--- config.mk ---
export PLATFORM = ihp-sg13g2
export DESIGN_NAME = print_engine
export DESIGN_NICKNAME = d
export VERILOG_FILES = /design/src/rtl/print_pkg.sv /design/src/rtl/print_int_digits.sv /design/src/rtl/print_engine.sv
export SDC_FILE = /design/constraint.sdc
export NUM_CORES = 1
export LEC_CHECK = 0
export BUFFER_PORTS_ARGS = -buffer_cell sg13g2_buf_2
export CAP_MARGIN = 5
export CORE_UTILIZATION = 55
export DETAILED_ROUTE_END_ITERATION = 8
export PLACE_DENSITY_LB_ADDON = 0.12
export SYNTH_ARGS = -nofsm -noshare
export SYNTH_HDL_FRONTEND = slang
export SYNTH_HIERARCHICAL = 1
export SYNTH_SLANG_ARGS = --single-unit
--- constraint.sdc ---
create_clock -name clk -period 4.45 [get_ports clk]
set_input_delay 0.6675 -clock clk [delete_from_list [all_inputs] [get_ports clk]]
set_output_delay 0.6675 -clock clk [all_outputs]
set_load 0.02 [all_outputs]
--- src/rtl/print_pkg.sv ---
// rtl/print_pkg.sv - shared state encoding, syscall codes and power-of-ten table for print_engine
package print_pkg;

    typedef enum logic [2:0] {
        ST_IDLE,
        ST_FETCH,
        ST_EMIT,
        ST_INT,
        ST_HALT
    } state_t;

    localparam logic [31:0] SYS_PRINT_INT = 32'd1;
    localparam logic [31:0] SYS_PRINT_STR = 32'd4;
    localparam logic [31:0] SYS_EXIT      = 32'd10;

    // Index 0 is the most significant decimal place of a 32-bit value.
    function automatic logic [31:0] pow10(input logic [3:0] idx);
        case (idx)
            4'd0:    pow10 = 32'd1000000000;
            4'd1:    pow10 = 32'd100000000;
            4'd2:    pow10 = 32'd10000000;
            4'd3:    pow10 = 32'd1000000;
            4'd4:    pow10 = 32'd100000;
            4'd5:    pow10 = 32'd10000;
            4'd6:    pow10 = 32'd1000;
            4'd7:    pow10 = 32'd100;
            4'd8:    pow10 = 32'd10;
            default: pow10 = 32'd1;
        endcase
    endfunction

endpackage

--- src/rtl/print_int_digits.sv ---
// rtl/print_int_digits.sv - signed decimal digit generator by repeated subtraction (used with PRINT_INT_EN)
module print_int_digits
    import print_pkg::*;
(
    input  logic        clk,
    input  logic        rst_n,
    input  logic        start,
    input  logic [31:0] value,
    input  logic        next,
    output logic        char_valid,
    output logic [7:0]  char_data,
    output logic        last
);

    logic [31:0] mag;
    logic [3:0]  idx;
    logic [3:0]  digit;
    logic        started;
    logic        sign_pend;
    logic        active;
    logic        ready;

    always_ff @(posedge clk) begin
        if (!rst_n) begin
            mag       <= '0;
            idx       <= '0;
            digit     <= '0;
            started   <= 1'b0;
            sign_pend <= 1'b0;
            active    <= 1'b0;
            ready     <= 1'b0;
        end else if (start) begin
            // Two's-complement negate leaves 0x80000000 as its own unsigned magnitude.
            mag       <= value[31] ? (~value + 32'd1) : value;
            sign_pend <= value[31];
            idx       <= '0;
            digit     <= '0;
            started   <= 1'b0;
            active    <= 1'b1;
            ready     <= 1'b0;
        end else if (active) begin
            if (sign_pend) begin
                if (next) sign_pend <= 1'b0;
            end else if (ready) begin
                if (next) begin
                    ready   <= 1'b0;
                    digit   <= '0;
                    started <= 1'b1;
                    if (idx == 4'd9) active <= 1'b0;
                    else             idx    <= idx + 4'd1;
                end
            end else if (mag >= pow10(idx)) begin
                mag   <= mag - pow10(idx);
                digit <= digit + 4'd1;
            end else if (digit == 4'd0 && !started && idx != 4'd9) begin
                idx <= idx + 4'd1;
            end else begin
                ready <= 1'b1;
            end
        end
    end

    assign char_valid = active && (sign_pend || ready);
    assign char_data  = sign_pend ? 8'h2D : (ready ? (8'h30 + {4'h0, digit}) : 8'h00);
    assign last       = active && ready && !sign_pend && idx == 4'd9;

endmodule

--- src/rtl/print_engine.sv ---
// rtl/print_engine.sv - syscall print/exit engine; optional integer printing under PRINT_INT_EN
module print_engine
    import print_pkg::*;
#(
    parameter int MAX_LEN = 256
) (
    input  logic        clk,
    input  logic        rst_n,
    input  logic        sys_valid,
    input  logic [31:0] v0,
    input  logic [31:0] a0,
    output logic        mem_req,
    output logic [31:0] mem_addr,
    input  logic        mem_ack,
    input  logic [31:0] mem_rdata,
    output logic        char_valid,
    output logic [7:0]  char_data,
    input  logic        char_ready,
    output logic        busy,
    output logic        exit
);

    state_t      state;
    logic [31:0] ptr;
    logic [31:0] count;
    logic [31:0] word;
    logic [7:0]  cur_byte;
    logic        accept;

    always_comb begin
        case (ptr[1:0])
            2'd0:    cur_byte = word[31:24];
            2'd1:    cur_byte = word[23:16];
            2'd2:    cur_byte = word[15:8];
            default: cur_byte = word[7:0];
        endcase
    end

`ifdef PRINT_INT_EN
    logic       int_valid;
    logic [7:0] int_char;
    logic       int_last;

    print_int_digits u_digits (
        .clk        (clk),
        .rst_n      (rst_n),
        .start      (state == ST_IDLE && sys_valid && v0 == SYS_PRINT_INT),
        .value      (a0),
        .next       (state == ST_INT && char_ready),
        .char_valid (int_valid),
        .char_data  (int_char),
        .last       (int_last)
    );

    assign accept = sys_valid && (v0 == SYS_PRINT_STR || v0 == SYS_EXIT || v0 == SYS_PRINT_INT);
`else
    assign accept = sys_valid && (v0 == SYS_PRINT_STR || v0 == SYS_EXIT);
`endif

    always_ff @(posedge clk) begin
        if (!rst_n) begin
            state <= ST_IDLE;
            ptr   <= '0;
            count <= '0;
            word  <= '0;
        end else begin
            case (state)
                ST_IDLE: begin
                    if (sys_valid && v0 == SYS_PRINT_STR) begin
                        ptr   <= a0;
                        count <= '0;
                        state <= ST_FETCH;
                    end else if (sys_valid && v0 == SYS_EXIT) begin
                        state <= ST_HALT;
`ifdef PRINT_INT_EN
                    end else if (sys_valid && v0 == SYS_PRINT_INT) begin
                        state <= ST_INT;
`endif
                    end
                end
                ST_FETCH: begin
                    if (mem_ack) begin
                        word  <= mem_rdata;
                        state <= ST_EMIT;
                    end
                end
                ST_EMIT: begin
                    if (cur_byte == 8'h00) begin
                        state <= ST_IDLE;
                    end else if (char_ready) begin
                        ptr   <= ptr + 32'd1;
                        count <= count + 32'd1;
                        // Length limit wins over any bytes left in the word.
                        if (count + 32'd1 >= 32'(MAX_LEN)) state <= ST_IDLE;
                        else if (ptr[1:0] == 2'b11)        state <= ST_FETCH;
                    end
                end
`ifdef PRINT_INT_EN
                ST_INT: begin
                    if (int_valid && char_ready && int_last) state <= ST_IDLE;
                end
`endif
                ST_HALT: state <= ST_HALT;
                default: state <= ST_IDLE;
            endcase
        end
    end

    always_comb begin
        char_valid = 1'b0;
        char_data  = 8'h00;
        case (state)
            ST_EMIT: begin
                if (cur_byte != 8'h00) begin
                    char_valid = 1'b1;
                    char_data  = cur_byte;
                end
            end
`ifdef PRINT_INT_EN
            ST_INT: begin
                char_valid = int_valid;
                char_data  = int_char;
            end
`endif
            default: ;
        endcase
    end

    assign mem_req  = (state == ST_FETCH);
    assign mem_addr = mem_req ? {ptr[31:2], 2'b00} : 32'h0;
    assign busy     = (state != ST_IDLE) || accept;
    assign exit     = (state == ST_HALT);

endmodule

==> impl_metrics.csv, run 1 <==
group,metric,value,unit
yosys,syn_avg_cell_area,15.2,um^2
die,rows,38,
cells_and_area,final_area,0.0143,mm^2
power,p_per_area,187,mW/mm^2
detailed_routing,detail_route.wl_per_cell,25.0,um
timing,skew,4.53,ps
timing,min_period_over_period,0.576,
die,fp.dieArea,0.0327,mm^2
yosys,synth_cells,770,
yosys,synth_area,0.0117,mm^2
cells_and_area,layout_common_cells,"buf_2 (142), dfrbpq_1 (99), tiehi (99)",
die,core,0.0209,mm^2
yosys,ys.flop_type,"dfrbpq_1",
min_path,hold_path_class,"register to register",
setup_path,crit_arrival,1900,ps
timing,min_period,2560,ps
placement,dp.cells,1005,
placement,pre_cts_slack,1870,ps
die,start_util,0.561,
cts,cts_setup_buffers,0,
cells_and_area,final_cells,1035,
grt,grt_first_pass_wirelength,41.2,mm
timing,tns,0,ps
setup_path,timing_worst_setup_path_type,"register to output port",
setup_path,rr_startpoint,"ptr[0]$_SDFFE_PN0P_",
detailed_routing,drc_errors,0,
min_path,hold_end,"ptr[25]$_SDFFE_PN0P_",
timing,relSlewSlack,0.837,
timing,setup_viol,0,
grt,grtUsageTotal,0.106,
setup_path,startpoint_type,"register",
cts,cts.repair.resized,0,
detailed_routing,viasPerCell,6.03,
yosys,seq_area_frac_synth,0.414,
die,dieWidth,181,um
setup_path,reg2reg_setup_slack,1890,ps
cts,holdBufCountCts,0,
detailed_routing,drtIter0Drc,441,
setup_path,worstPathRequired,3780,ps
grt,grt_pass1_vias,6318,
die,tapCellCount,0,
min_path,min_from,"ptr[25]$_SDFFE_PN0P_",
placement,place_area,0.0135,mm^2
cells_and_area,nets,1125,
cells_and_area,diodes,0,
placement,dp_hpwl,20.8,mm
die,io_pins,145,
cts,clk_latency,300,ps
setup_path,rr_worst_depth,10,
detailed_routing,metal3_length,11.6,mm
cts,htreeDepth,4,
cts,cts_root_buffer,"buf_8",
timing,maxSlewViolCount,0,
setup_path,r2r-end,"word[10]$_SDFFE_PN0P_",
timing,drv_fanout,1,
cts,path_clk_slew,30,ps
cts,cts_buffers,17,
timing,hold_violations,0,
cells_and_area,fill_cells,1040,
die,chipHeight,181,um
cts,cts_buffer_depth,2,
timing,worstMarginPinSlew,408,ps
setup_path,cp_max_fo,8,
yosys,synthDistinctLibCells,35,
outcome,outcome,"complete, but fails checks",
detailed_routing,vias,6237,
cells_and_area,area_growth,22.4,%
detailed_routing,ant_nets,0,
cts,cts_tree,"built",
cells_and_area,layout_commonest_cell,"buf_2",
min_path,hold_depth,2,
power,p_leak,490,nW
outcome,violations,"fanout limit",
detailed_routing,metal2_length,13.5,mm
placement,gp_congestion,0.623,
yosys,ys_seq_elements,99,
yosys,ys_warn_count,3,
placement,portBuffers,142,
timing,fmax,390,MHz
grt,antenna_found_initial,0,
job,max_cap_violations,0,
power,ir_drop,5020,uV
cts,clock_sinks,99,
cells_and_area,drive_above_1_share,0.162,
grt,grt_max_degree,17,
detailed_routing,dr.pass1.iters,4,
timing,rsz0062_at_grt,"no",
detailed_routing,metal4_length,800,um
detailed_routing,routed_wl,25.9,mm
grt,overflow,0,
setup_path,endpoint_kind,"output port",
timing,timing.final.ws_setup,1890,ps
cell families after synthesis:
group           count (synthesis)  share of synthesized area
mux                            44                     0.0818
simple gates                  352                      0.282
compound gates                178                      0.151
flops                          99                      0.414
xor+xnor                        2                    0.00248
other cells                     2                    0.00124
buf+inv                        93                     0.0677
state kept, by name, indices dropped and copies added, names as in the netlist:
register and count:
count 32, ptr 32, word 32, state 3
layer usage:
layer / track usage / part of all wire / vias up
Metal1: - / - / 3216
Metal2: 0.272 / 0.52 / 2852
Metal3: 0.163 / 0.45 / 167
Metal4: 0.00273 / 0.031 / 2
Metal5: 0 / 0.00023 / -
synth_stat cells (3+ instances only):
library cell,count,share of area
o21ai_1,75,0.058
a21oi_1,56,0.043
nor2b_1,4,0.0031
nor3_1,33,0.026
and4_1,14,0.017
dfrbpq_1,99,0.41
nand3_1,23,0.018
nand2_2,3,0.0028
nand2_1,39,0.024
or3_1,3,0.0033
mux4_1,8,0.026
a21o_1,18,0.020
mux2_1,36,0.056
inv_1,22,0.010
buf_1,54,0.033
and3_1,10,0.011
a221oi_1,10,0.012
nor2_1,64,0.040
or2_1,5,0.0039
nand2b_1,11,0.0085
buf_2,10,0.0077
nor4_2,5,0.0093
nand3b_1,6,0.0065
and2_1,97,0.075
buf_8,3,0.0060
a22oi_1,19,0.018
or4_1,3,0.0037
nor4_1,16,0.015
nand4_1,15,0.014
stage by stage:
stage	hold slack (ps)	total power, mW	utilization
CTS	309	2.69	0.686
global placement	294	1.84	0.647
finish	305	2.68	0.686
global route	317	2.79	0.686
detailed placement	301	1.86	0.647
floorplan	271	1.72	-
worst max path at each step:
stage,from,end,slack (ps),cells after the start
4_1_cts,ptr[0]$_SDFFE_PN0P_,char_valid,1860,6
3_3_place_gp,v0[20],ptr[30]$_SDFFE_PN0P_,1960,12
5_1_grt,ptr[0]$_SDFFE_PN0P_,word[10]$_SDFFE_PN0P_,1710,10
3_5_place_dp,v0[20],ptr[26]$_SDFFE_PN0P_,1870,12
6_report,ptr[0]$_SDFFE_PN0P_,char_valid,1890,6
2_1_floorplan,v0[15],word[16]$_SDFFE_PN0P_,2500,8
layout make-up:
type | instances | area, um^2 | share of cell area
clock buffers | 17 | 749 | 0.0523
inverters | 22 | 120 | 0.00835
clock inverters | 13 | 70.8 | 0.00493
repair buffers | 207 | 1760 | 0.123
flip-flops and latches | 99 | 4850 | 0.338
tie cells | 101 | 733 | 0.0511
multi-input cells | 576 | 6060 | 0.422
power breakdown:
part	switching [mW]	internal, mW
sequential	0.0386	1.29
clock	0.276	0.547
combinational	0.305	0.225
worst max-delay path: stages (launching register included):
cell and delay (ps):
dfrbpq_1 420, buf_1 260, mux4_1 300, nor4_2 160, a21o_1 230, inv_1 90, buf_2 120
Note: power is estimated with default switching activity, not from simulation.
==> run 2: changes to the inputs <==
CORE_UTILIZATION = 51   (was 55)
clock period = 2.2 ns   (was 4.45 ns; I/O delays follow)
==> impl_metrics.csv, run 2 (synthesis results as in run 1) <==
group,metric,value,unit
job,max_cap_violations,0,
timing,hold_violations,0,
timing,relSlewSlack,0.793,
setup_path,cp_max_fo,8,
outcome,outcome,"complete, but fails checks",
die,core,0.0223,mm^2
cts,path_clk_slew,30,ps
placement,portBuffers,142,
setup_path,cpPeakStageDelay,270,ps
timing,min_period_over_period,0.938,
power,p_switching,1.26,mW
die,fp.dieArea,0.0348,mm^2
power,p_leak,563,nW
detailed_routing,drc_errors,0,
grt,overflow,0,
cells_and_area,layout_common_cells,"buf_2 (148), dfrbpq_1 (99), tiehi (99)",
timing,timing.final.ws_setup,137,ps
cts,cts.repair.resized,0,
cts,cts_root_buffer,"buf_8",
power,ir_drop,18100,uV
detailed_routing,ant_nets,0,
detailed_routing,viasPerCell,5.90,
timing,maxSlewViolCount,0,
die,start_util,0.526,
cells_and_area,layout_commonest_cell,"buf_2",
timing,rsz0062_at_grt,"no",
timing,hold_ws,226,ps
cells_and_area,area_growth,23.3,%
setup_path,endpoint_kind,"register",
grt,grt_pass1_vias,6340,
outcome,violations,"fanout limit",
power,pwr-share-clk,0.306,
min_path,hold_path_class,"input pin to register",
detailed_routing,routed_wl,25.5,mm
cts,clk_latency,300,ps
cells_and_area,nets,1134,
detailed_routing,metal3_length,12.0,mm
grt,antenna_found_initial,0,
timing,skew,4.61,ps
cts,clock_sinks,99,
cts,cts_buffer_depth,2,
setup_path,crit_arrival,2240,ps
setup_path,timing_worst_setup_path_type,"register to register",
placement,place_area,0.0136,mm^2
cells_and_area,diodes,0,
cts,holdBufCountCts,0,
grt,grtUsageTotal,0.0985,
timing,setup_viol,0,
timing,fmax,485,MHz
power,p_sw_frac,0.231,
cells_and_area,post-route-util,0.648,
setup_path,cp_top_family,"simple AND/OR/NAND/NOR gates",
cells_and_area,top_regs,"count x32, ptr x32, word x32",
power,p_per_area,376,mW/mm^2
timing,tns,0,ps
cts,cts_tree,"built",
cts,htreeDepth,4,
die,io_pins,145,
power,p_int,4.18,mW
setup_path,path_common_cell,"nand2_2",
grt,grt_max_degree,17,
setup_path,worstPathCellList,"buf_8, mux4_1, nor4_2, nand2_2, a221oi_1, nand2_2, buf_1, mux2_1, and2_1",
die,dieWidth,187,um
die,tapCellCount,0,
timing,worstMarginPinSlew,519,ps
placement,dp.cells,1014,
timing,min_period,2060,ps
cts,cts_setup_buffers,0,
power,p_comb_frac,0.201,
setup_path,cp_slowest_cell,"mux4_1",
placement,gp_congestion,0.627,
detailed_routing,detail_route.wl_per_cell,24.5,um
placement,dp_hpwl,20.6,mm
power,seq_power_share,0.493,
setup_path,path_buf_inv,2,
die,chipHeight,187,um
detailed_routing,drtIter0Drc,362,
setup_path,worstPathRequired,2380,ps
cells_and_area,drive_above_1_share,0.169,
cells_and_area,final_area,0.0144,mm^2
power,power,5.44,mW
detailed_routing,metal2_length,12.8,mm
detailed_routing,vias,6158,
detailed_routing,dr.max_layer_used,"Metal4",
cts,cts_buffers,17,
detailed_routing,dr.pass1.iters,4,
die,rows,39,
detailed_routing,metal4_length,739,um
setup_path,startpoint_type,"register",
grt,grt_first_pass_wirelength,40.0,mm
timing,drv_fanout,1,
placement,pre_cts_slack,148,ps
cells_and_area,final_cells,1044,
==> run 2: final timing paths <==
| check | start | endpoint | slack [ps] | depth (start not counted) |
|---|---|---|---|---|
| worst min register to register | ptr[25]$_SDFFE_PN0P_ | ptr[25]$_SDFFE_PN0P_ | 310 | 2 |
| worst min-delay path | a0[0] | ptr[0]$_SDFFE_PN0P_ | 230 | 3 |
| worst max register to register | ptr[0]$_SDFFE_PN0P_ | word[11]$_SDFFE_PN0P_ | 140 | 9 |
| worst max-delay path | ptr[0]$_SDFFE_PN0P_ | word[11]$_SDFFE_PN0P_ | 140 | 9 |
==> run 2: worst reg2reg max path: stages (launching register included) <==
cell and delay (ps):
dfrbpq_1 260, buf_8 150, mux4_1 270, nor4_2 190, nand2_2 90, a221oi_1 250, nand2_2 220, buf_1 240
mux2_1 180, and2_1 90
==> run 2: area by class of cell <==
cell class / count / area, um^2
Inverter: 22 / 120
Fill cell: 1168 / 7840
Clock inverter: 13 / 70.8
Clock buffer: 17 / 749
Multi-Input combinational cell: 576 / 6060
Tie cell: 101 / 733
Timing Repair Buffer: 216 / 1870
Sequential cell: 99 / 4850
==> run 2: routing by layer <==
layer / up-vias / track usage
Metal1: 3242 / -
Metal2: 2769 / 0.235
Metal3: 147 / 0.164
Metal4: 0 / 0.00232
Metal5: - / 0
==> run 2: power by group through the flow <==
stage | Sequential, mW | Combinational, mW | Clock (mW)
3_5_place_dp | 2.71 | 1.08 | 0
6_report | 2.68 | 1.09 | 1.67
3_3_place_gp | 2.70 | 1.04 | 0
4_1_cts | 2.68 | 1.08 | 1.69
2_1_floorplan | 2.67 | 0.803 | 0
5_1_grt | 2.69 | 1.20 | 1.76
==> run 3: changes to the inputs <==
PLACE_DENSITY = 0.78   (was default)
PLACE_DENSITY_LB_ADDON = default   (was 0.12)
==> impl_metrics.csv, run 3 (synthesis results as in run 1) <==
group,metric,value,unit
cts,clock_sinks,99,
min_path,min_from,"rst_n",
timing,fmax,484,MHz
die,io_pins,145,
timing,maxSlewViolCount,0,
power,p_comb_frac,0.197,
setup_path,rr_startpoint,"ptr[0]$_SDFFE_PN0P_",
power,seq_power_share,0.495,
timing,setup_viol,0,
power,power,5.42,mW
cts,htreeDepth,4,
power,ir_drop,11100,uV
detailed_routing,dr.pass1.iters,5,
timing,min_period,2060,ps
die,chipHeight,187,um
setup_path,endpoint_kind,"register",
setup_path,cp_slowest_cell,"dfrbpq_1",
detailed_routing,ant_nets,0,
cells_and_area,drive_above_1_share,0.164,
min_path,hold_path_class,"input pin to register",
setup_path,r2r-end,"word[16]$_SDFFE_PN0P_",
cells_and_area,layout_common_cells,"buf_2 (143), dfrbpq_1 (99), tiehi (99)",
setup_path,startpoint_type,"register",
power,p_per_area,377,mW/mm^2
setup_path,cpPeakStageDelay,330,ps
outcome,violations,"fanout limit",
outcome,outcome,"complete, but fails checks",
detailed_routing,routed_wl,24.9,mm
die,dieWidth,187,um
detailed_routing,drc_errors,0,
detailed_routing,drtIter0Drc,402,
timing,skew,7.83,ps
timing,hold_violations,0,
cts,cts_buffers,17,
grt,grt_max_degree,17,
power,p_leak,565,nW
cts,cts_buffer_depth,2,
min_path,hold_end,"word[20]$_SDFFE_PN0P_",
cells_and_area,post-route-util,0.646,
cts,clk_latency,300,ps
cells_and_area,area_growth,23.0,%
cells_and_area,fill_cells,1174,
die,rows,39,
cts,cts_root_buffer,"buf_8",
detailed_routing,metal2_length,12.4,mm
cells_and_area,top_regs,"count x32, ptr x32, word x32",
timing,relSlewSlack,0.836,
placement,portBuffers,142,
power,p_switching,1.25,mW
grt,overflow,0,
power,pwr-share-clk,0.308,
timing,min_period_over_period,0.938,
job,max_cap_violations,0,
cells_and_area,layout_commonest_cell,"buf_2",
grt,grtUsageTotal,0.0965,
setup_path,cp_max_fo,8,
setup_path,worstPathCellList,"buf_8, mux4_1, nor4_2, nand2_2, a221oi_1, nand2_2, buf_4, buf_1, mux2_1, and2_1",
detailed_routing,detail_route.wl_per_cell,23.9,um
cts,path_clk_slew,30,ps
setup_path,timing_worst_setup_path_type,"register to register",
timing,worstMarginPinSlew,411,ps
setup_path,rr_worst_depth,10,
grt,antenna_found_initial,0,
cts,cts_tree,"built",
die,fp.dieArea,0.0348,mm^2
setup_path,path_common_cell,"nand2_2",
cts,cts.repair.resized,0,
detailed_routing,metal4_length,754,um
die,core,0.0223,mm^2
setup_path,critPathLaunch,"ptr[0]$_SDFFE_PN0P_",
timing,rsz0062_at_grt,"no",
grt,grt_first_pass_wirelength,39.2,mm
die,start_util,0.526,
min_path,hold_depth,2,
power,p_int,4.18,mW
detailed_routing,viasPerCell,5.84,
timing,drv_fanout,1,
cells_and_area,nets,1131,
setup_path,worstPathRequired,2380,ps
placement,dp_hpwl,19.5,mm
setup_path,reg2reg_setup_slack,140,ps
detailed_routing,metal3_length,11.7,mm
die,tapCellCount,0,
power,p_sw_frac,0.230,
setup_path,crit_arrival,2250,ps
placement,gp_congestion,0.604,
timing,tns,0,ps
detailed_routing,vias,6079,
grt,grt_pass1_vias,6177,
cells_and_area,diodes,0,
==> run 3: cell count changes in the layout (fill, tap and decap cells not counted), sizes merged <==
cell,before,now
buf,233,230
==> run 3: layer usage <==
metal	global-route usage	up-vias	share of wire
Metal1	-	3235	-
Metal2	0.233	2695	0.50
Metal3	0.159	149	0.47
Metal4	0.00116	0	0.030
Metal5	0	-	0
==> run 3: worst max-delay path by stage <==
stage | endpoint | slack [ps] | cells past startpoint
2_1_floorplan | count[29]$_SDFFE_PN0P_ | 550 | 12
5_1_grt | word[30]$_SDFFE_PN0P_ | 30 | 10
4_1_cts | word[16]$_SDFFE_PN0P_ | 100 | 9
6_report | word[16]$_SDFFE_PN0P_ | 140 | 10
3_5_place_dp | word[30]$_SDFFE_PN0P_ | 150 | 9
3_3_place_gp | word[16]$_SDFFE_PN0P_ | 230 | 9
==> run 3: repair_timing <==
item,4_1_cts,5_1_grt
hold buffers,0,0
endpoints found under the hold margin,0,0
endpoints found under the setup margin,0,13
setup buffers,0,2
==> run 3: critical path: cells and delay by family (launching register included) <==
family,cells,cell delay (ps)
buffers and inverters,3,450
AO/OA/AOI/OAI,1,270
multiplexers,2,440
flip-flops,1,330
AND/OR/NAND/NOR,4,470
==> run 3: final cells by class <==
class | instances | area (um^2) | share of cell area
Clock buffer | 17 | 749 | 0.0520
Clock inverter | 13 | 70.8 | 0.00491
Inverter | 22 | 120 | 0.00831
Multi-Input combinational cell | 576 | 6060 | 0.420
Sequential cell | 99 | 4850 | 0.337
Tie cell | 101 | 733 | 0.0509
Timing Repair Buffer | 213 | 1830 | 0.127
==> run 3: power groups by stage <==
stage | logic (mW) | registers [mW] | clock network [mW]
6_report | 1.07 | 2.68 | 1.67
5_1_grt | 1.18 | 2.69 | 1.77
4_1_cts | 1.06 | 2.68 | 1.70
3_5_place_dp | 1.05 | 2.71 | 0
3_3_place_gp | 1.03 | 2.70 | 0
2_1_floorplan | 0.803 | 2.67 | 0
==> run 3: per-stage QoR <==
stage	hold slack (ps)	setup slack [ps]	cells	area, um^2
after global routing	225	33.3	1041	14400
after floorplan	271	545	869	12400
after CTS	219	100	1039	14400
after global placement	294	225	1009	13600
after detailed placement	293	148	1009	13600
final	236	135	1041	14400
